`src/rtl/scan_mux.sv`:
```
// Registered channel multiplexer with manual select and a dwell-timed auto-scan
// over an enable mask; o/cur_sel/valid/wrap are all flop outputs.
module scan_mux #(
    parameter int WIDTH = 8,
    parameter int CH    = 8,
    parameter int SEL_W = 3,
    parameter int DWELL = 16
) (
    input  logic                clk,
    input  logic                rst,
    input  logic [CH*WIDTH-1:0] I,
    input  logic [SEL_W-1:0]    s,
    input  logic                mode,
    input  logic [CH-1:0]       en_mask,
    input  logic                hold,
    output logic [WIDTH-1:0]    o,
    output logic [SEL_W-1:0]    cur_sel,
    output logic                valid,
    output logic                wrap
);
    localparam int NSEL = 1 << SEL_W;
    localparam int CNT_W = (DWELL > 1) ? $clog2(DWELL) : 1;
    localparam logic [CNT_W-1:0] CNT_LAST = CNT_W'(DWELL - 1);

    typedef enum logic [1:0] {MANUAL, SCAN, EMPTY} state_t;

    state_t           state_reg, state_next;
    logic [CNT_W-1:0] cnt_reg, cnt_next;
    logic [SEL_W-1:0] sel_reg, sel_next;
    logic [WIDTH-1:0] o_reg, o_next;
    logic             valid_reg, valid_next;
    logic             wrap_reg, wrap_next;

    logic [WIDTH-1:0] ch_data [NSEL];
    logic [NSEL-1:0]  mask_pad;
    logic [SEL_W-1:0] adv_idx;
    logic             adv_wrap;
    logic             cur_enabled;

    // Pad channel data and mask out to the full select range so that select
    // values at or above CH read as a disabled, all-zero channel.
    genvar gi;
    generate
        for (gi = 0; gi < NSEL; gi++) begin : g_pad
            if (gi < CH) begin : g_live
                assign ch_data[gi]  = I[gi*WIDTH +: WIDTH];
                assign mask_pad[gi] = en_mask[gi];
            end else begin : g_dead
                assign ch_data[gi]  = '0;
                assign mask_pad[gi] = 1'b0;
            end
        end
    endgenerate

    assign cur_enabled = mask_pad[sel_reg];

    // Next enabled channel strictly above sel_reg, modulo CH. Scanning from the
    // farthest candidate to the nearest lets the nearest hit win. An
    // out-of-range sel_reg searches from channel 0.
    always_comb begin
        int base;
        int cand;
        adv_idx = sel_reg;
        base = (int'(sel_reg) < CH) ? int'(sel_reg) : CH - 1;
        for (int k = CH; k >= 1; k--) begin
            cand = base + k;
            if (cand >= CH) begin
                cand = cand - CH;
            end
            if (mask_pad[cand[SEL_W-1:0]]) begin
                adv_idx = cand[SEL_W-1:0];
            end
        end
    end

    assign adv_wrap = (adv_idx <= sel_reg);

    always_comb begin
        state_next = MANUAL;
        if (mode) begin
            state_next = (en_mask == '0) ? EMPTY : SCAN;
        end

        sel_next   = sel_reg;
        cnt_next   = cnt_reg;
        wrap_next  = 1'b0;
        valid_next = 1'b0;
        o_next     = '0;

        case (state_next)
            MANUAL: begin
                sel_next   = s;
                cnt_next   = '0;
                valid_next = (int'(s) < CH);
                o_next     = ch_data[s];
            end
            EMPTY: begin
                cnt_next = '0;
            end
            default: begin
                valid_next = 1'b1;
                if (!cur_enabled) begin
                    // A disabled current channel forces an advance, even under hold.
                    sel_next  = adv_idx;
                    cnt_next  = '0;
                    wrap_next = adv_wrap;
                end else if (state_reg != SCAN) begin
                    cnt_next = '0;
                end else if (hold) begin
                    cnt_next = cnt_reg;
                end else if (cnt_reg == CNT_LAST) begin
                    sel_next  = adv_idx;
                    cnt_next  = '0;
                    wrap_next = adv_wrap;
                end else begin
                    cnt_next = cnt_reg + 1'b1;
                end
                o_next = ch_data[sel_next];
            end
        endcase
    end

    always_ff @(posedge clk) begin
        if (rst) begin
            state_reg <= MANUAL;
            cnt_reg   <= '0;
            sel_reg   <= '0;
            o_reg     <= '0;
            valid_reg <= 1'b0;
            wrap_reg  <= 1'b0;
        end else begin
            state_reg <= state_next;
            cnt_reg   <= cnt_next;
            sel_reg   <= sel_next;
            o_reg     <= o_next;
            valid_reg <= valid_next;
            wrap_reg  <= wrap_next;
        end
    end

    assign o       = o_reg;
    assign cur_sel = sel_reg;
    assign valid   = valid_reg;
    assign wrap    = wrap_reg;

endmodule

```
`config.mk`:
```
export PLATFORM = asap7
export DESIGN_NAME = scan_mux
export DESIGN_NICKNAME = d
export VERILOG_FILES = /design/src/rtl/scan_mux.sv
export SDC_FILE = /design/constraint.sdc
export NUM_CORES = 1
export LEC_CHECK = 0
export BUFFER_PORTS_ARGS = -buffer_cell BUFx2_ASAP7_75t_R
export CAP_MARGIN = 25
export CORE_ASPECT_RATIO = 0.8
export CORE_UTILIZATION = 39
export CORNER = BC
export DETAILED_ROUTE_END_ITERATION = 8
export PLACE_DENSITY = 0.73
export SYNTH_ARGS = -nofsm -noshare
export SYNTH_HDL_FRONTEND = slang
export SYNTH_SLANG_ARGS = --single-unit
```
`constraint.sdc`:
```
# times in ps, capacitances in fF
create_clock -name clk -period 330 [get_ports clk]
set_clock_uncertainty 10 [all_clocks]
set_input_delay 99 -clock clk [delete_from_list [all_inputs] [get_ports clk]]
set_output_delay 99 -clock clk [all_outputs]
set_load 1 [all_outputs]
```
`asap7_excerpts/config.mk`:
```
# Excerpt of asap7/config.mk
# A value set with ?= is a default, which the design's own settings replace.
export DONT_USE_CELLS          = *x1p*_ASAP7* *xp*_ASAP7*
export DONT_USE_CELLS          += SDF* ICG*
export MIN_ROUTING_LAYER       ?= M2
export MIN_CLK_ROUTING_LAYER   ?= M4
export MAX_ROUTING_LAYER       ?= M7
```
`asap7_excerpts/tech.lef`:
```
# Excerpt of asap7/lef/asap7_tech_1x_201209.lef
LAYER M2
  TYPE ROUTING ;
  DIRECTION HORIZONTAL ;
  WIDTH 0.018 ;
  PITCH 0.045 0.036 ;
END M2
LAYER M3
  TYPE ROUTING ;
  DIRECTION VERTICAL ;
  PITCH 0.036 ;
  WIDTH 0.018 ;
END M3
LAYER M4
  TYPE ROUTING ;
  DIRECTION HORIZONTAL ;
  PITCH 0.048 ;
  WIDTH 0.024 ;
END M4
LAYER M5
  TYPE ROUTING ;
  DIRECTION VERTICAL ;
  PITCH 0.048 ;
  WIDTH 0.024 ;
END M5
LAYER M6
  TYPE ROUTING ;
  DIRECTION HORIZONTAL ;
  PITCH 0.064 ;
  WIDTH 0.032 ;
END M6
LAYER M7
  TYPE ROUTING ;
  DIRECTION VERTICAL ;
  PITCH 0.064 ;
  WIDTH 0.032 ;
  TYPE ROUTING ;
  DIRECTION VERTICAL ;
END M7
# Excerpt of asap7/lef/asap7sc7p5t_28_R_1x_220121a.lef
SITE asap7sc7p5t
  CLASS CORE ;
  SIZE 0.054 BY 0.270 ;
END asap7sc7p5t
```
`asap7_excerpts/setRC.tcl`:
```
# Excerpt of asap7/setRC.tcl
# kohm/um and fF/um, for estimates until the routed wires are extracted.
set_layer_rc -layer M2 -resistance 4.62311E-02 -capacitance 1.84542E-01
set_layer_rc -layer M3 -resistance 3.63251E-02 -capacitance 1.53955E-01
set_layer_rc -layer M4 -resistance 2.03083E-02 -capacitance 1.89434E-01
set_layer_rc -layer M5 -resistance 1.93005E-02 -capacitance 1.71593E-01
set_layer_rc -layer M6 -resistance 1.18619E-02 -capacitance 1.76146E-01
set_layer_rc -layer M7 -resistance 1.25311E-02 -capacitance 1.47030E-01
set_wire_rc -signal -resistance 3.23151E-02 -capacitance 1.73323E-01
set_wire_rc -clock -resistance 5.13971E-02 -capacitance 1.44549E-01
```
`asap7_excerpts/cells.lib`:
```
/* Excerpt of the cell library that the flow read, with its values unchanged. Cells: for some kinds
   of gate, the type with the most instances after synthesis of run 1. Some cells of the worst setup
   path after layout of run 1 are included. Delay tables are given for some arcs of that path, cut
   to the rows and columns near its slews and loads. Where several tables fit an arc's edges, the
   slowest sets its delay; tables that set no delay on this path are left out. The other tables are
   samples, cut to their first index points. Units and nominal conditions, the same in each file,
   are given once. Other cells, attributes and tables are omitted. */
/* asap7/lib/NLDM/asap7sc7p5t_INVBUF_RVT_FF_nldm_220122.lib.gz */
library (asap7sc7p5t_INVBUF_RVT_FF_nldm_211120) {
  delay_model : table_lookup;
  capacitive_load_unit (1,ff);
  leakage_power_unit : "1pW";
  time_unit : "1ps";
  voltage_unit : "1V";
  nom_temperature : 0;
  nom_voltage : 0.77;
  operating_conditions (PVT_0P77V_0C) {
    process : 1;
    temperature : 0;
    voltage : 0.77;
  }
  lu_table_template (delay_template_7x7_x1) {
    variable_1 : input_net_transition;
    variable_2 : total_output_net_capacitance;
  }
  cell (BUFx3_ASAP7_75t_R) {
    area : 0.08748;
    pin (Y) {
      direction : output;
      function : "A";
      timing () {
        related_pin : "A";
        timing_sense : positive_unate;
        timing_type : combinational;
        cell_fall (delay_template_7x7_x1) {
          index_1 ("10, 20");
          index_2 ("2.88, 5.76");
          values ( \
            "15.4008, 18.1104", \
            "18.4813, 21.196" \
          );
        }
      }
    }
    pin (A) {
      direction : input;
      capacitance : 0.693513;
    }
  }
  cell (INVx1_ASAP7_75t_R) {
    area : 0.04374;
    leakage_power () {
      value : 32.6162;
    }
    pin (Y) {
      direction : output;
      function : "!A";
    }
    pin (A) {
      direction : input;
      capacitance : 0.683716;
    }
  }
}
/* asap7/lib/NLDM/asap7sc7p5t_OA_RVT_FF_nldm_211120.lib.gz */
library (asap7sc7p5t_OA_RVT_FF_nldm_211120) {
  lu_table_template (delay_template_7x7_x1) {
    variable_1 : input_net_transition;
    variable_2 : total_output_net_capacitance;
  }
  power_lut_template (power_template_7x7_x1) {
    variable_1 : input_transition_time;
    variable_2 : total_output_net_capacitance;
  }
  cell (OA211x2_ASAP7_75t_R) {
    area : 0.11664;
    leakage_power () {
      value : 109.87;
    }
    pin (Y) {
      direction : output;
      function : "(A1 * B * C) + (A2 * B * C)";
      timing () {
        related_pin : "A2";
        timing_sense : positive_unate;
        timing_type : combinational;
        cell_fall (delay_template_7x7_x1) {
          index_1 ("10, 20");
          index_2 ("2.88, 5.76");
          values ( \
            "26.3436, 30.8953", \
            "29.4031, 33.9049" \
          );
        }
      }
      internal_power () {
        related_pin : "C";
        when : "(!A1 * A2 * B)";
        rise_power (power_template_7x7_x1) {
          index_1 ("5, 10");
          index_2 ("1.44, 2.88, 5.76");
          values ( \
            "0.241871, 0.248194, 0.257926", \
            "0.239628, 0.245737, 0.255553" \
          );
        }
      }
    }
    pin (A1) {
      direction : input;
      capacitance : 0.541166;
    }
    pin (A2) {
      direction : input;
      capacitance : 0.570419;
    }
    pin (B) {
      direction : input;
      capacitance : 0.437017;
    }
    pin (C) {
      direction : input;
      capacitance : 0.447261;
    }
  }
}
/* asap7/lib/NLDM/asap7sc7p5t_SIMPLE_RVT_FF_nldm_211120.lib.gz */
library (asap7sc7p5t_SIMPLE_RVT_FF_nldm_250407) {
  lu_table_template (delay_template_7x7) {
    variable_1 : input_net_transition;
    variable_2 : total_output_net_capacitance;
  }
  power_lut_template (power_template_7x7) {
    variable_1 : input_transition_time;
    variable_2 : total_output_net_capacitance;
  }
  cell (NAND2x1_ASAP7_75t_R) {
    area : 0.08748;
    cell_leakage_power : 73.0228;
    leakage_power () {
      value : 73.0228;
    }
    pin (Y) {
      direction : output;
      function : "(!A) + (!B)";
      internal_power () {
        related_pin : "B";
        rise_power (power_template_7x7) {
          index_1 ("5, 10, 20");
          index_2 ("0.72, 1.44");
          values ( \
            "0.258992, 0.283162", \
            "0.236216, 0.257186", \
            "0.228164, 0.240709" \
          );
        }
      }
    }
    pin (A) {
      direction : input;
      capacitance : 1.07898;
    }
    pin (B) {
      direction : input;
      capacitance : 1.08055;
    }
  }
  cell (XNOR2x2_ASAP7_75t_R) {
    area : 0.16038;
    pin (Y) {
      direction : output;
      function : "(A * B) + (!A * !B)";
      timing () {
        related_pin : "A";
        timing_sense : negative_unate;
        timing_type : combinational;
        when : "!B";
        cell_fall (delay_template_7x7) {
          index_1 ("10, 20, 40");
          index_2 ("1.44, 2.88");
          values ( \
            "25.8455, 28.4222", \
            "28.2334, 30.7988", \
            "31.4746, 34.0404" \
          );
        }
      }
    }
    pin (A) {
      direction : input;
      capacitance : 1.08224;
    }
    pin (B) {
      direction : input;
      capacitance : 1.01434;
    }
  }
}
/* asap7/lib/NLDM/asap7sc7p5t_SEQ_RVT_FF_nldm_220123.lib */
library (asap7sc7p5t_SEQ_RVT_FF_nldm_220123) {
  lu_table_template (delay_template_7x7) {
    variable_1 : input_net_transition;
    variable_2 : total_output_net_capacitance;
  }
  cell (DFFHQNx1_ASAP7_75t_R) {
    area : 0.2916;
    pin (QN) {
      direction : output;
      function : "IQN";
      timing () {
        related_pin : "CLK";
        timing_sense : non_unate;
        timing_type : rising_edge;
        cell_rise (delay_template_7x7) {
          index_1 ("10, 20");
          index_2 ("1.44, 2.88, 5.76, 11.52");
          values ( \
            "38.6193, 44.0722, 53.2093, 69.1807", \
            "41.225, 46.6707, 55.7888, 71.7458" \
          );
        }
      }
    }
    pin (CLK) {
      direction : input;
      capacitance : 0.52201;
    }
    pin (D) {
      direction : input;
      capacitance : 0.62135;
    }
    ff (IQN,IQNN) {
      clocked_on : "CLK";
      next_state : "!D";
    }
  }
}
```
=== Yosys cells after proc, flatten, opt, wreduce, memory -nomap -nowiden ===
Index checks and enable logic that the tools add are counted.

* Memories: 0
* Register bits after elaboration: 19
* Logic and storage cells: 109
* Input port bits: 79
* Bits in writable memories: 0
* Bits in read-only memories: 0
* Latch bits: 0

* Shifts and indexed selects: 0
* Multiply operators: 0
* Eq/ne operators: 3
* $lt $le $gt $ge: 20
* Divide/modulo/power cells: 0
* Reduce and logical (&&, ||, !) cells: 5
* Bitwise operators: 3
* Add/subtract/negate cells: 17
* Mux-type cells: 55

{| class="wikitable"
|+ Operators by type and width
! operator !! count
|-
| $mux 3 || 21
|-
| $bmux 8 s3 || 2
|-
| $ge 4x4->1 const B || 9
|-
| $lt 3x4->1 const B || 9
|-
| $mux 8 || 4
|-
| $bmux 1 s3 || 9
|-
| $sub 3x1->3 const B || 8
|-
| $add 3x3->4 const B || 4
|-
| $pmux 8 s2 || 1
|-
| $mux 1 || 14
|-
| $add 3x2->4 const B || 2
|-
| $logic_not 8->1 || 1
|-
| $not 3->4 || 2
|-
| $pmux 3 s2 || 1
|-
| $add 3x4->5 const B || 1
|-
| $ge 5x4->1 const B || 1
|-
| $reduce_or 5->1 || 1
|-
| $add 3x1->4 const B || 1
|-
| $add 4x1->4 const B || 1
|-
| $eq 4x4->1 const B || 1
|-
| $mux 2 || 2
|-
| $mux 4 || 1
|-
| $le 3x3->1 || 1
|-
| $reduce_or 3->1 || 1
|-
| 5 further kinds || 5
|}

=== Depth between registers and ports, before layout ===
Gate-level depths: netlist of run 1.

* Depth after elaboration: 23
* Gate-level depth with buffers: 13
* Depth with buffers taken out: 10

=== Worst setup path before layout of run 1 ===
Ideal clock, no wire load.

* Path type: input to register
* Start point: in en_mask[3]
* End point: reg o_reg[4], in the netlist o[4]
* Stages on the path: 11
* Slack: -27.4 ps
* Buffers on the path: 1
* Arrival time: 332.2 ps
* Data required time: 304.8 ps
* Path through: NAND2x1 > OA211x2 > OR3x1 > AND4x1 > AOI221x1 > NAND3x1 > BUFx3 > AND4x1 > AO211x2 > OA211x2 > OA31x2

* Word-level cells in the longest chain between the ends: 20
* Elaborated cells between the ends (all ways): 41

{| class="wikitable"
|+ Ends and longest elaborated chain
! what !! RTL line !! source
|-
| start: declaration || 14 || <nowiki>input logic [CH-1:0] en_mask,</nowiki>
|-
| $bmux 1 s3 || 70 || <nowiki>if (mask_pad[cand[SEL_W-1:0]]) begin</nowiki>
|-
| $mux 1 (not written as such) || 70 ||
|-
| $mux 3 (8 in a row) || 70 ||
|-
| $mux 3 || 111 || <nowiki>end else if (cnt_reg == CNT_LAST) begin</nowiki>
|-
| $mux 3 || 109 || <nowiki>end else if (hold) begin</nowiki>
|-
| $mux 3 || 107 || <nowiki>end else if (state_reg != SCAN) begin</nowiki>
|-
| $mux 3 || 102 || <nowiki>if (!cur_enabled) begin</nowiki>
|-
| $mux 3 || 90 || <nowiki>case (state_next)</nowiki>
|-
| $not 3->4 (not written as such) || 118 || <nowiki>o_next = ch_data[sel_next];</nowiki>
|-
| $bmux 8 s3 || 118 ||
|-
| $mux 8 (not written as such) (2 in a row) || 118 ||
|-
| $pmux 8 s2 * || 90 ||
|-
| end signal: assignment || 135 || <nowiki>o_reg <= o_next;</nowiki>
|-
| end: declaration || 30 || <nowiki>logic [WIDTH-1:0] o_reg, o_next;</nowiki>
|}

Mark *: on every way between the ends. The rest lies on a longest branch, timed or not. The select of a mux whose other input is x is not followed.
A chain may end at the register's enable or synchronous reset.

=== Worst setup path in the final report of run 1 ===
* Start point: reg sel_reg[1], in the netlist cur_sel[1]
* End point: reg o_reg[0], in the netlist o[0]

* Word-level cells in the longest chain between the ends: 23
* Elaborated cells between the ends (all ways): 68

{| class="wikitable"
|+ Ends and longest elaborated chain
! what !! RTL line !! source
|-
| start: declaration || 29 || <nowiki>logic [SEL_W-1:0] sel_reg, sel_next;</nowiki>
|-
| start signal: assignment || 134 || <nowiki>sel_reg <= sel_next;</nowiki>
|-
| $add 3x4->5 || 66 || <nowiki>cand = base + k;</nowiki>
|-
| $ge 5x4->1 / $sub 3x1->3 (equally long branches) || 67, 68 ||
|-
| $mux 3 || 67 || <nowiki>if (cand >= CH) begin</nowiki>
|-
| $bmux 1 s3 || 70 ||
|-
| $mux 1 (not written as such) || 70 ||
|-
| $mux 3 (8 in a row) || 70 ||
|-
| $mux 3 || 111 ||
|-
| $mux 3 || 109 ||
|-
| $mux 3 || 107 ||
|-
| $mux 3 * || 102 ||
|-
| $mux 3 * || 90 ||
|-
| $not 3->4 (not written as such) * || 118 ||
|-
| $bmux 8 s3 * || 118 ||
|-
| $mux 8 (not written as such) * (2 in a row) || 118 ||
|-
| $pmux 8 s2 * || 90 ||
|}

Marked as above.

=== Cells and area after synthesis of run 1, for the excerpt's cell types ===
{| class="wikitable"
|+ Instances and area
! cell type !! count !! area (um^2)
|-
| OA211x2 || 64 || 7.465
|-
| INVx1 || 60 || 2.624
|-
| NAND2x1 || 48 || 4.199
|-
| DFFHQNx1 || 19 || 5.540
|-
| XNOR2x2 || 7 || 1.123
|-
| BUFx3 || 4 || 0.350
|-
| types not in the excerpt (31) || 214 || 23.984
|-
| all cells || 416 || 45.285
|}

=== Cell delays on the worst setup path of the routed design of run 1 ===
With extracted wires. A load is pins plus wire; the timer also models wire resistance, so a delay can differ from the table's value at that load.

* Path type: register to register
* Launch clock arrival: 38.4 ps

{| class="wikitable"
|+ Arc by arc
! cell type !! pins !! edge in and out !! input wire delay (ps) !! input slew (ps) !! fanout !! load (fF) !! cell delay (ps)
|-
| DFFHQNx1 || CLK->QN || rise->rise || 0.0 || 16.8 || 3 || 3.46 || 47.5
|-
| BUFx10 || A->Y || rise->rise || 0.3 || 29.8 || 8 || 9.87 || 22.5
|-
| OR2x2 || A->Y || rise->rise || 1.2 || 13.7 || 2 || 2.19 || 18.1
|-
| XNOR2x2 || A->Y || rise->fall || 0.1 || 10.2 || 3 || 2.87 || 28.3
|-
| OR3x2 || B->Y || fall->fall || 0.2 || 12.3 || 4 || 3.79 || 29.6
|-
| AO21x1 || A1->Y || fall->fall || 0.6 || 17.0 || 1 || 0.56 || 17.3
|-
| OA211x2 || B->Y || fall->fall || 0.0 || 6.5 || 2 || 1.41 || 26.0
|-
| OA211x2 || A2->Y || fall->fall || 0.1 || 11.0 || 3 || 4.27 || 28.7
|-
| XNOR2x1 || A->Y || fall->fall || 0.4 || 18.9 || 3 || 3.23 || 22.2
|-
| BUFx3 || A->Y || fall->fall || 0.3 || 19.7 || 5 || 4.74 || 19.8
|-
| AO211x2 || C->Y || fall->fall || 0.8 || 12.4 || 1 || 0.69 || 16.8
|-
| OA211x2 || B->Y || fall->fall || 0.1 || 5.9 || 1 || 1.29 || 25.5
|-
| OA31x2 || A3->Y || fall->fall || 0.1 || 11.9 || 1 || 0.66 || 17.0
|}

* Arrival time: 361.9 ps
* Data required time: 359.0 ps
* Slack: -2.9 ps

==> results of run 1 <==
-- cells in the final DEF, fill, tap and decap left out, types with 8 or more instances in the layout --
| cell type | count |
|---|---|
| AND3x1 | 8 |
| AND4x1 | 34 |
| AO211x2 | 13 |
| AO21x1 | 28 |
| AOI21x1 | 9 |
| BUFx2 | 91 |
| BUFx3 | 24 |
| BUFx6f | 9 |
| DFFHQNx1 | 19 |
| INVx1 | 60 |
| NAND2x1 | 47 |
| OA211x2 | 64 |
| OA21x2 | 9 |
| OR3x1 | 30 |
-- cell families after synthesis --
family	count (synthesis)	share of synthesized area, %
and+or+nand+nor	153	32.68
AOI/OAI and AO/OA	137	38.09
buffers and inverters	96	13.10
DFF	19	12.23
xor gates and xnor gates	10	3.606
adders and majority gates	1	0.2898
-- tightest hold or removal path, cell delays in order, from the launching register on --
cell and delay (ps):
DFFHQNx1 40, NAND2x1 7, AND3x1 12
-- routing by layer --
layer | up-vias | GRT usage, % | share of wire (%)
M7 | - | 0 | 0
M4 | 56 | 2.129 | 13
M1 | 1716 | - | -
M5 | 0 | 2.346 | 4.3
M3 | 381 | 16.02 | 45
M6 | 0 | 0 | 0
M2 | 2277 | 21.50 | 37
-- area by class of cell --
type / instances / area [um2]
inverter: 62 / 2.785
fill: 608 / 57.31
timing repair buffer: 129 / 10.69
clock buffer: 4 / 0.7436
multi-input combinational: 302 / 34.18
sequential: 19 / 5.540
tap: 70 / 2.041
-- power groups by stage --
| stage | clock network [W] | logic [W] | registers [W] |
|---|---|---|---|
| floorplan | 0 | 0.000716 | 0.000129 |
| global placement | 0 | 0.000857 | 0.000128 |
| finish | 0.0000926 | 0.000905 | 0.000125 |
| CTS | 0.0000928 | 0.000876 | 0.000125 |
| detailed placement | 0 | 0.000865 | 0.000128 |
| global route | 0.0000954 | 0.000933 | 0.000126 |
-- final timing paths --
check | startpoint | endpoint | slack (ps) | cells past startpoint
min | cnt_reg[2] | cnt_reg[2] | 36 | 2
max | cur_sel[1] | o[0] | -3 | 12
min reg2reg | cnt_reg[2] | cnt_reg[2] | 36 | 2
max reg2reg | cur_sel[1] | o[0] | -3 | 12
-- repair_timing --
item / in CTS / in global routing
pin swaps: 2 / 12
setup endpoints to repair: 8 / 8
gates resized for setup: 2 / 4
setup buffers: 0 / 3
gates cloned: 1 / 3
-- through the flow --
stage	cell area [um2]	cells	utilization (%)
floorplan	45.39	416	-
global placement	54.27	575	47.90
detailed placement	54.27	575	47.90
CTS	55.30	580	48.82
global route	55.97	586	49.41
finish	55.97	586	49.41
==> run summary, run 1 <==
DR WL M4 - 161 um
Worst Tran Pin Value - 79.05 ps
Routed M2 length - 452 um
all-layer global routing usage - 8.623%
RSZ-0062 raised after global routing - true
CTS buffer count - 3
CP required - 359 ps
setup TNS - -13.69 ps
delay-heaviest family, CP - compound AO/OA/AOI/OAI gates
Tot Pwr - 0.001123 W
sequential element share of the synthesized area - 12.23%
post-route ant nets - 0
vias per cell - 7.560
proportion of power drawn by combinational gates - 80.6%
M3 WL post-DR - 549 um
peak supply drop - 3.942 mV
core box area - 113.3 um2
share of layout cells above drive strength 1 - 48.64%
synth cell count leaders - OA211x2 (64), INVx1 (60), NAND2x1 (48)
Clk network pwr share - 8.2%
largest net degree at the start of global routing - 66
GP Congestion - 0.6028
first-pass GRT wire length - 1875 um
Most Frequent Cell on Critical Path - OA211x2
DP HPWL - 947.3 um
critical-path cell list - BUFx10 -> OR2x2 -> XNOR2x2 -> OR3x2 -> AO21x1 -> OA211x2 -> OA211x2 -> XNOR2x1 -> BUFx3 -> AO211x2 -> OA211x2 -> OA31x2
most common cell in the netlist - OA211x2
DR vias - 4430
Flop pwr share - 11.2%
Worst setup EP type - register
Distinct cells, synth - 37
Routed wire per std cell - 2.073 um
DRT iter0 DRCs - 155
post-layout min period - 332.9 ps
synthesis-to-layout area growth - 23.60%
Synth area leader - OA211x2
Synth area leaders - OA211x2 (16%), DFFHQNx1 (12%), NAND2x1 (9.3%), AND4x1 (7.7%), AO211x2 (6.7%)
Initial Util - 39.97%
CP Max Fanout - 8
Skew-Pair Late Insertion Delay - 39 ps
die area - 163.5 um2
Post-route DRC - 0
CTS sink cnt - 19
CP max stage cell - DFFHQNx1
TritonCTS clock tree - built
endpoints failing setup - 7
H-tree levels - 1
max cap viols - 0
crit path kind - register to register
total global routing overflow - 0
Hold Path Class - register to register
crit-path max cell delay - 47 ps
Slew Limit Fails - 0
max reg flops - 8
FP Rows - 35
sw frac - 41.13%
setup slack after layout - -2.858 ps
IO buf count - 91
failing checks - setup timing
Top FF cell, synth - DFFHQNx1
Hold Slack - 36.36 ps
syn_area_per_cell - 0.1089 um2
asr flop ratio synth - 0%
CTS Buffer Depth - 2
Place WS - -46.34 ps
leakage - 36.27 nW
Final period util - 100.9%
WP buf/inv - 2
die height - 11.64 um
Mapped Area - 45.29 um2
P per Cell Area - 20060 mW/mm2
Int Power - 0.0006612 W
final WL - 1215 um
root buf cell - BUFx4
endpoints failing hold - 0
outcome - complete, but fails checks
cell count after synthesis - 416
cts hold-fix bufs - 0
startpoint types - register
syn nets - 495
synth warn - 1
number of global-route vias before repair - 4038
relative slew slack - 75.30%
Clock Pin Slew Worst Setup and Hold Paths - 18 ps
post-synth top area share - 16.48%
fmax - 3.004 GHz
Die Width - 14.05 um
fin nets - 596
register bit count reported by yosys - 19
Initial DRT Pass Iterations - 4
NetSw - 0.0004619 W
I/O Pins - 92
Critical Path AT - 362 ps
ANT cells - 0
(Power assumes the default switching activity.)
==> run 2, diff against run 1 <==
--- a/config.mk
+++ b/config.mk
@@ -5,13 +5,14 @@
 export SDC_FILE = /design/constraint.sdc
 export NUM_CORES = 1
 export LEC_CHECK = 0
+export ABC_AREA = 1
 export BUFFER_PORTS_ARGS = -buffer_cell BUFx2_ASAP7_75t_R
 export CAP_MARGIN = 25
 export CORE_ASPECT_RATIO = 0.8
 export CORE_UTILIZATION = 39
 export CORNER = BC
 export DETAILED_ROUTE_END_ITERATION = 8
-export PLACE_DENSITY = 0.73
+export PLACE_DENSITY = 0.72
 export SYNTH_ARGS = -nofsm -noshare
 export SYNTH_HDL_FRONTEND = slang
 export SYNTH_SLANG_ARGS = --single-unit
==> run summary, run 2 <==
endpoints failing hold - 0 (unchanged)
final WL - 1311 um (was 1215 um)
CP required - 349 ps (was 359 ps)
delay-heaviest family, CP - buffers and inverters (was compound AO/OA/AOI/OAI gates)
Synth area leaders - AOI21x1 (17%), OAI21x1 (15%), DFFHQNx1 (11%), NAND2x1 (10%), AO21x1 (7.1%) (was OA211x2 (16%), DFFHQNx1 (12%), NAND2x1 (9.3%), AND4x1 (7.7%), AO211x2 (6.7%))
Top Metal Used - M5 (unchanged)
root buf cell - BUFx4 (unchanged)
syn_area_per_cell - 0.1046 um2 (was 0.1089 um2)
commonest non-fill, non-tap cells in the layout - BUFx2 (91), AOI21x1 (75), OAI21x1 (70), INVx1 (63) (was BUFx2 (91), OA211x2 (64), INVx1 (60), NAND2x1 (47), AND4x1 (34))
area of the multi-input gates - 41.07 um2 (was 34.18 um2)
largest net degree at the start of global routing - 30 (was 66)
number of global-route vias before repair - 4654 (was 4038)
first-pass GRT wire length - 2134 um (was 1875 um)
ANT cells - 0 (unchanged)
post-route ant nets - 0 (unchanged)
synth warn - 1 (unchanged)
Distinct cells, synth - 32 (was 37)
max reg flops - 8 (unchanged)
Clock Pin Slew Worst Setup and Hold Paths - 17 ps (was 18 ps)
leakage - 41.63 nW (was 36.27 nW)
P per Cell Area - 24220 mW/mm2 (was 20060 mW/mm2)
Post-route DRC - 0 (unchanged)
commonest non-fill, non-tap cell in the layout - BUFx2 (unchanged)
synthesis-to-layout area growth - 27.32% (was 23.60%)
Worst setup EP type - register (unchanged)
cell count after synthesis - 504 (was 416)
Most Frequent Cell on Critical Path - BUFx6f (was OA211x2)
total global routing overflow - 0 (unchanged)
M3 WL post-DR - 616 um (was 549 um)
DR WL M4 - 137 um (was 161 um)
IO buf count - 91 (unchanged)
I/O Pins - 92 (unchanged)
Critical Path AT - 341 ps (was 362 ps)
Skew-Pair Late Insertion Delay - 39 ps (about the same)
critical-path cell list - BUFx6f -> XOR2x2 -> BUFx6f -> NOR2x1 -> OA21x2 -> NOR2x2 -> BUFx3 -> NOR2x1 -> INVx1 -> NAND3x1 -> XOR2x2 -> BUFx6f -> BUFx3 -> AOI21x1 -> OAI21x1 -> AOI21x1 (was BUFx10 -> OR2x2 -> XNOR2x2 -> OR3x2 -> AO21x1 -> OA211x2 -> OA211x2 -> XNOR2x1 -> BUFx3 -> AO211x2 -> OA211x2 -> OA31x2)
share of layout cells above drive strength 1 - 39.72% (was 48.64%)
outcome - complete, no violations (was complete, but fails checks)
fmax - 3.106 GHz (was 3.004 GHz)
Synth area leader - AOI21x1 (was OA211x2)
CTS Buffer Depth - 2 (unchanged)
most common cell in the netlist - AOI21x1 (was OA211x2)
Mapped Area - 52.74 um2 (was 45.29 um2)
DP HPWL - 1109 um (was 947.3 um)
Routed M2 length - 515 um (was 452 um)
vias per cell - 6.660 (was 7.560)
fin nets - 722 (was 596)
post-layout min period - 322.0 ps (was 332.9 ps)
FP Rows - 38 (was 35)
H-tree levels - 1 (unchanged)
CTS sink cnt - 19 (unchanged)
register area - 5.540 um2 (unchanged)
register bit count reported by yosys - 19 (unchanged)
endpoints failing setup - 0 (was 7)
Slew Limit Fails - 0 (unchanged)
DRT iter0 DRCs - 63 (was 155)
Routed wire per std cell - 1.826 um (was 2.073 um)
Initial DRT Pass Iterations - 4 (unchanged)
GP Congestion - 0.5794 (was 0.6028)
crit path kind - register to register (unchanged)
Die Width - 15 um (was 14.05 um)
relative slew slack - 69.94% (was 75.30%)
Worst Tran Pin Value - 96.19 ps (was 79.05 ps)
CTS buffer count - 3 (unchanged)
Place WS - -41.39 ps (was -46.34 ps)
die height - 12.40 um (was 11.64 um)
post-synth top area share - 16.59% (was 16.48%)
fillcell total - 687 (was 608)
CP Max Fanout - 11 (was 8)
sequential element share of the synthesized area - 10.51% (was 12.23%)
Final period util - 97.57% (was 100.9%)
DR vias - 4782 (was 4430)
setup slack after layout - 8.017 ps (was -2.858 ps)
Hold Path Class - register to register (unchanged)
Tot Pwr - 0.001626 W (was 0.001123 W)
core box area - 133.0 um2 (was 113.3 um2)
die area - 186.0 um2 (was 163.5 um2)
synth cell count leaders - AOI21x1 (75), INVx1 (73), OAI21x1 (70) (was OA211x2 (64), INVx1 (60), NAND2x1 (48))
startpoint types - register (unchanged)
all-layer global routing usage - 8.666% (was 8.623%)
final core utilization - 50.49% (was 49.41%)
max cap viols - 0 (unchanged)
crit-path max cell delay - 40 ps (was 47 ps)
syn nets - 583 (was 495)
TritonCTS clock tree - built (unchanged)
CP max stage cell - DFFHQNx1 (unchanged)
WP buf/inv - 6 (was 2)
asr flop ratio synth - 0% (unchanged)
Initial Util - 39.66% (was 39.97%)
peak supply drop - 5.428 mV (was 3.942 mV)
Top FF cell, synth - DFFHQNx1 (unchanged)
[run 2: report_power, final]
group	total [W]	internal [W]	switching [W]	leakage [nW]
Clock	0.0000722	0.0000422	0.0000300	0.457
Combinational	0.00142	0.000607	0.000815	38.1
Sequential	0.000132	0.000121	0.0000107	3.07
[run 2: worst register-to-register path: cells and delay by family, from the launching register on]
kind	cells	stage delay, ps
buffers and inverters	6	96
DFF	1	40
xor gates and xnor gates	2	67
and+or+nand+nor	4	48
AOI/OAI and AO/OA	4	51
[run 2: through the flow]
| stage | std cells | area [um2] | setup TNS, ps | hold WS (ps) |
|---|---|---|---|---|
| CTS | 711 | 66.28 | 0 | 35.80 |
| global route | 718 | 67.14 | -2.569 | 38.42 |
| finish | 718 | 67.14 | 0 | 35.95 |
| detailed placement | 707 | 65.74 | -346.7 | 35.20 |
| global placement | 707 | 65.74 | -312.4 | 35.41 |
| floorplan | 504 | 54.31 | -58.82 | 34.24 |
[run 2: path summary, 6_finish.rpt]
path               from    endpoint  slack [ps]  cells past startpoint
max          cur_sel[1]        o[5]           8                     16
min          cnt_reg[1]  cnt_reg[1]          36                      2
max reg2reg  cur_sel[1]        o[5]           8                     16
min reg2reg  cnt_reg[1]  cnt_reg[1]          36                      2
[run 2: routing by layer]
metal  global-route usage [%]  vias up
M1                          -     1938
M6                          0        0
M4                      2.130       60
M3                      16.81      293
M2                      21.86     2491
M7                          0        -
M5                      1.176        0
[run 2: final cells by class]
cell class                 instances  share of cell area (%)
multi-input combinational        381                   61.17
inverter                          77                   5.646
tap                               76                   3.301
timing repair buffer             161                   20.83
clock buffer                       4                  0.8035
sequential                        19                   8.252
[run 2: cell families (layout without fill, tap and decap cells)]
logic type / Yosys count / in the layout / synth area share, %
flip-flops: 19 / 19 / 10.51
AND/OR/NAND/NOR: 152 / 152 / 27.15
XOR/XNOR: 8 / 8 / 2.433
buffers and inverters: 104 / 242 / 13.38
AO/OA/AOI/OAI: 221 / 221 / 46.53
[run 2: repair_timing]
item	CTS	global route
hold buffers	0	0
setup buffers	0	7
setup endpoints to repair	0	8
gates resized for setup	0	2
==> run 3, diff against run 2 <==
--- a/config.mk
+++ b/config.mk
@@ -8,11 +8,14 @@
 export ABC_AREA = 1
 export BUFFER_PORTS_ARGS = -buffer_cell BUFx2_ASAP7_75t_R
 export CAP_MARGIN = 25
+export CELL_PAD_IN_SITES_DETAIL_PLACEMENT = 1
+export CELL_PAD_IN_SITES_GLOBAL_PLACEMENT = 1
 export CORE_ASPECT_RATIO = 0.8
-export CORE_UTILIZATION = 39
+export CORE_UTILIZATION = 38
 export CORNER = BC
 export DETAILED_ROUTE_END_ITERATION = 8
-export PLACE_DENSITY = 0.72
+export MAX_ROUTING_LAYER = M5
+export PLACE_DENSITY = 0.87
 export SYNTH_ARGS = -nofsm -noshare
 export SYNTH_HDL_FRONTEND = slang
 export SYNTH_SLANG_ARGS = --single-unit
==> run summary, run 3 (synthesis gave the netlist of run 2 again) <==
Critical Path AT - 344 ps (was 341 ps)
Post-route DRC - 0 (unchanged)
commonest non-fill, non-tap cell in the layout - BUFx2 (unchanged)
Worst Tran Pin Value - 102.4 ps (was 96.19 ps)
peak supply drop - 5.669 mV (was 5.428 mV)
DP HPWL - 1301 um (was 1109 um)
core box area - 134.6 um2 (was 133.0 um2)
setup TNS - 0 ps (unchanged)
ANT cells - 0 (unchanged)
synthesis-to-layout area growth - 28.34% (was 27.32%)
CTS Buffer Depth - 2 (unchanged)
total global routing overflow - 0 (unchanged)
crit path kind - register to register (unchanged)
crit-path max cell delay - 44 ps (was 40 ps)
Hold Path Class - register to register (unchanged)
placed inst area - 64.78 um2 (was 65.74 um2)
root buf cell - BUFx4 (unchanged)
post-route cell area - 67.68 um2 (was 67.14 um2)
GP Congestion - 0.6475 (was 0.5794)
DR vias - 5137 (was 4782)
TritonCTS clock tree - built (unchanged)
H-tree levels - 1 (unchanged)
outcome - complete, no violations (unchanged)
number of global-route vias before repair - 4991 (was 4654)
CTS sink cnt - 19 (unchanged)
max reg flops - 8 (unchanged)
P per Cell Area - 25130 mW/mm2 (was 24220 mW/mm2)
post-layout min period - 326.9 ps (was 322.0 ps)
Die Width - 15.17 um (was 15 um)
worst r2r path cells - 17 (was 16)
setup slack after layout - 3.102 ps (was 8.017 ps)
I/O Pins - 92 (unchanged)
share of layout cells above drive strength 1 - 40.16% (was 39.72%)
die area - 190.2 um2 (was 186.0 um2)
CTS buffer count - 3 (unchanged)
cts hold-fix bufs - 0 (unchanged)
critical-path cell list - BUFx6f -> XOR2x2 -> BUFx6f -> OAI21x1 -> AOI21x1 -> NOR2x1 -> OAI21x1 -> AOI21x1 -> OAI21x1 -> BUFx6f -> NAND3x2 -> NAND2x2 -> BUFx12f -> NAND2x1 -> AOI21x1 -> OAI21x1 -> AOI21x1 (was BUFx6f -> XOR2x2 -> BUFx6f -> NOR2x1 -> OA21x2 -> NOR2x2 -> BUFx3 -> NOR2x1 -> INVx1 -> NAND3x1 -> XOR2x2 -> BUFx6f -> BUFx3 -> AOI21x1 -> OAI21x1 -> AOI21x1)
Critical path origin - cur_sel[0] (was cur_sel[1])
Initial Util - 39.17% (was 39.66%)
leakage - 42.68 nW (was 41.63 nW)
IO buf count - 91 (unchanged)
CP required - 348 ps (was 349 ps)
CP Max Fanout - 6 (was 11)
Initial DRT Pass Iterations - 4 (unchanged)
fin nets - 720 (was 722)
relative slew slack - 68.00% (was 69.94%)
Final period util - 99.06% (was 97.57%)
final WL - 1754 um (was 1311 um)
startpoint types - register (unchanged)
largest net degree at the start of global routing - 30 (unchanged)
endpoints failing setup - 0 (unchanged)
WP depth - 17 (was 16)
Worst R2R Setup Slack - 3 ps (was 8 ps)
max cap viols - 0 (unchanged)
delay-heaviest family, CP - compound AO/OA/AOI/OAI gates (was buffers and inverters)
Critical Path End - o[4] (was o[5])
vias per cell - 7.175 (was 6.660)
WP buf/inv - 4 (was 6)
Place WS - -32.37 ps (was -41.39 ps)
RSZ-0062 raised after global routing - true
DRT iter0 DRCs - 41 (was 63)
CP max stage cell - DFFHQNx1 (unchanged)
all-layer global routing usage - 13.03% (was 8.666%)
die height - 12.54 um (was 12.40 um)
fillcell total - 1002 (was 687)
fmax - 3.059 GHz (was 3.106 GHz)
Worst setup EP type - register (unchanged)
FP Rows - 38 (unchanged)
first-pass GRT wire length - 2440 um (was 2134 um)
Slew Limit Fails - 0 (unchanged)
reg2reg end - o[4] (was o[5])
Skew-Pair Late Insertion Delay - 40 ps (was 39 ps)
post-route ant nets - 0 (unchanged)
Clock Pin Slew Worst Setup and Hold Paths - 19 ps (was 17 ps)
commonest non-fill, non-tap cells in the layout - BUFx2 (92), AOI21x1 (75), OAI21x1 (70), INVx1 (62), NAND2x1 (49) (was BUFx2 (91), AOI21x1 (75), OAI21x1 (70), INVx1 (63))
RR Startpoint - cur_sel[0] (was cur_sel[1])
Routed wire per std cell - 2.450 um (was 1.826 um)
endpoints failing hold - 0 (unchanged)
-- run 3: cell types whose count changed in the layout (fill, tap and decap cells not counted), moves of 2 or more --
| cell | change |
|---|---|
| BUFx3 | -9 |
| NAND2x2 | +2 |
| BUFx6f | +2 |
| BUFx4f | +2 |
| BUFx12f | +2 |
| NAND2x1 | -2 |
-- run 3: repair_timing --
item,in CTS,in global routing
setup endpoints to repair,0,8
setup buffers,0,11
resized for setup,0,22
-- run 3: cell type report --
type / count / area [um2] / area share [%]
clock buffer: 4 / 0.5395 / 0.7971
inverter: 77 / 3.820 / 5.644
multi-input combinational: 381 / 41.25 / 60.94
sequential: 19 / 5.540 / 8.186
tap: 76 / 2.216 / 3.274
timing repair buffer: 159 / 14.32 / 21.15
-- run 3: per-stage QoR --
step                      utilization [%]  instances  hold slack [ps]  power (W)
after CTS                           48.52        700            37.09   0.001564
after floorplan                         -        504            34.24   0.001258
after detailed placement            48.12        696            36.56   0.001489
final                               50.27        716            37.15   0.001701
after global placement              48.12        696            35.39   0.001457
after global routing                50.27        716            38.19   0.001756
-- run 3: worst min path at each step --
stage | depth (start not counted) | slack [ps] | to | from
2_1_floorplan | 2 | 34 | cnt_reg[1] | cnt_reg[1]
3_3_place_gp | 2 | 35 | cnt_reg[1] | cnt_reg[1]
3_5_place_dp | 2 | 37 | cnt_reg[3] | cnt_reg[3]
4_1_cts | 2 | 37 | cnt_reg[3] | cnt_reg[3]
5_1_grt | 2 | 38 | cnt_reg[3] | cnt_reg[3]
6_report | 2 | 37 | cnt_reg[3] | cnt_reg[3]
-- run 3: power breakdown --
group / internal (W) / switching (W)
clock network: 0.0000422 / 0.0000307
registers: 0.000121 / 0.0000114
logic: 0.000622 / 0.000873
-- run 3: layer usage --
layer / routed length [um] / track usage, % / up-vias
M3: 876 / 21.55 / 348
M7: 0 / - / -
M1: - / - / 1933
M5: 70 / 1.816 / 0
M4: 164 / 2.316 / 76
M6: 0 / - / 0
M2: 644 / 22.44 / 2780
-- run 3: worst min-delay path, delay by kind of cell (launching register included) --
| family | cells | cell delay, ps |
|---|---|---|
| flops | 1 | 41 |
| simple gates | 2 | 19 |
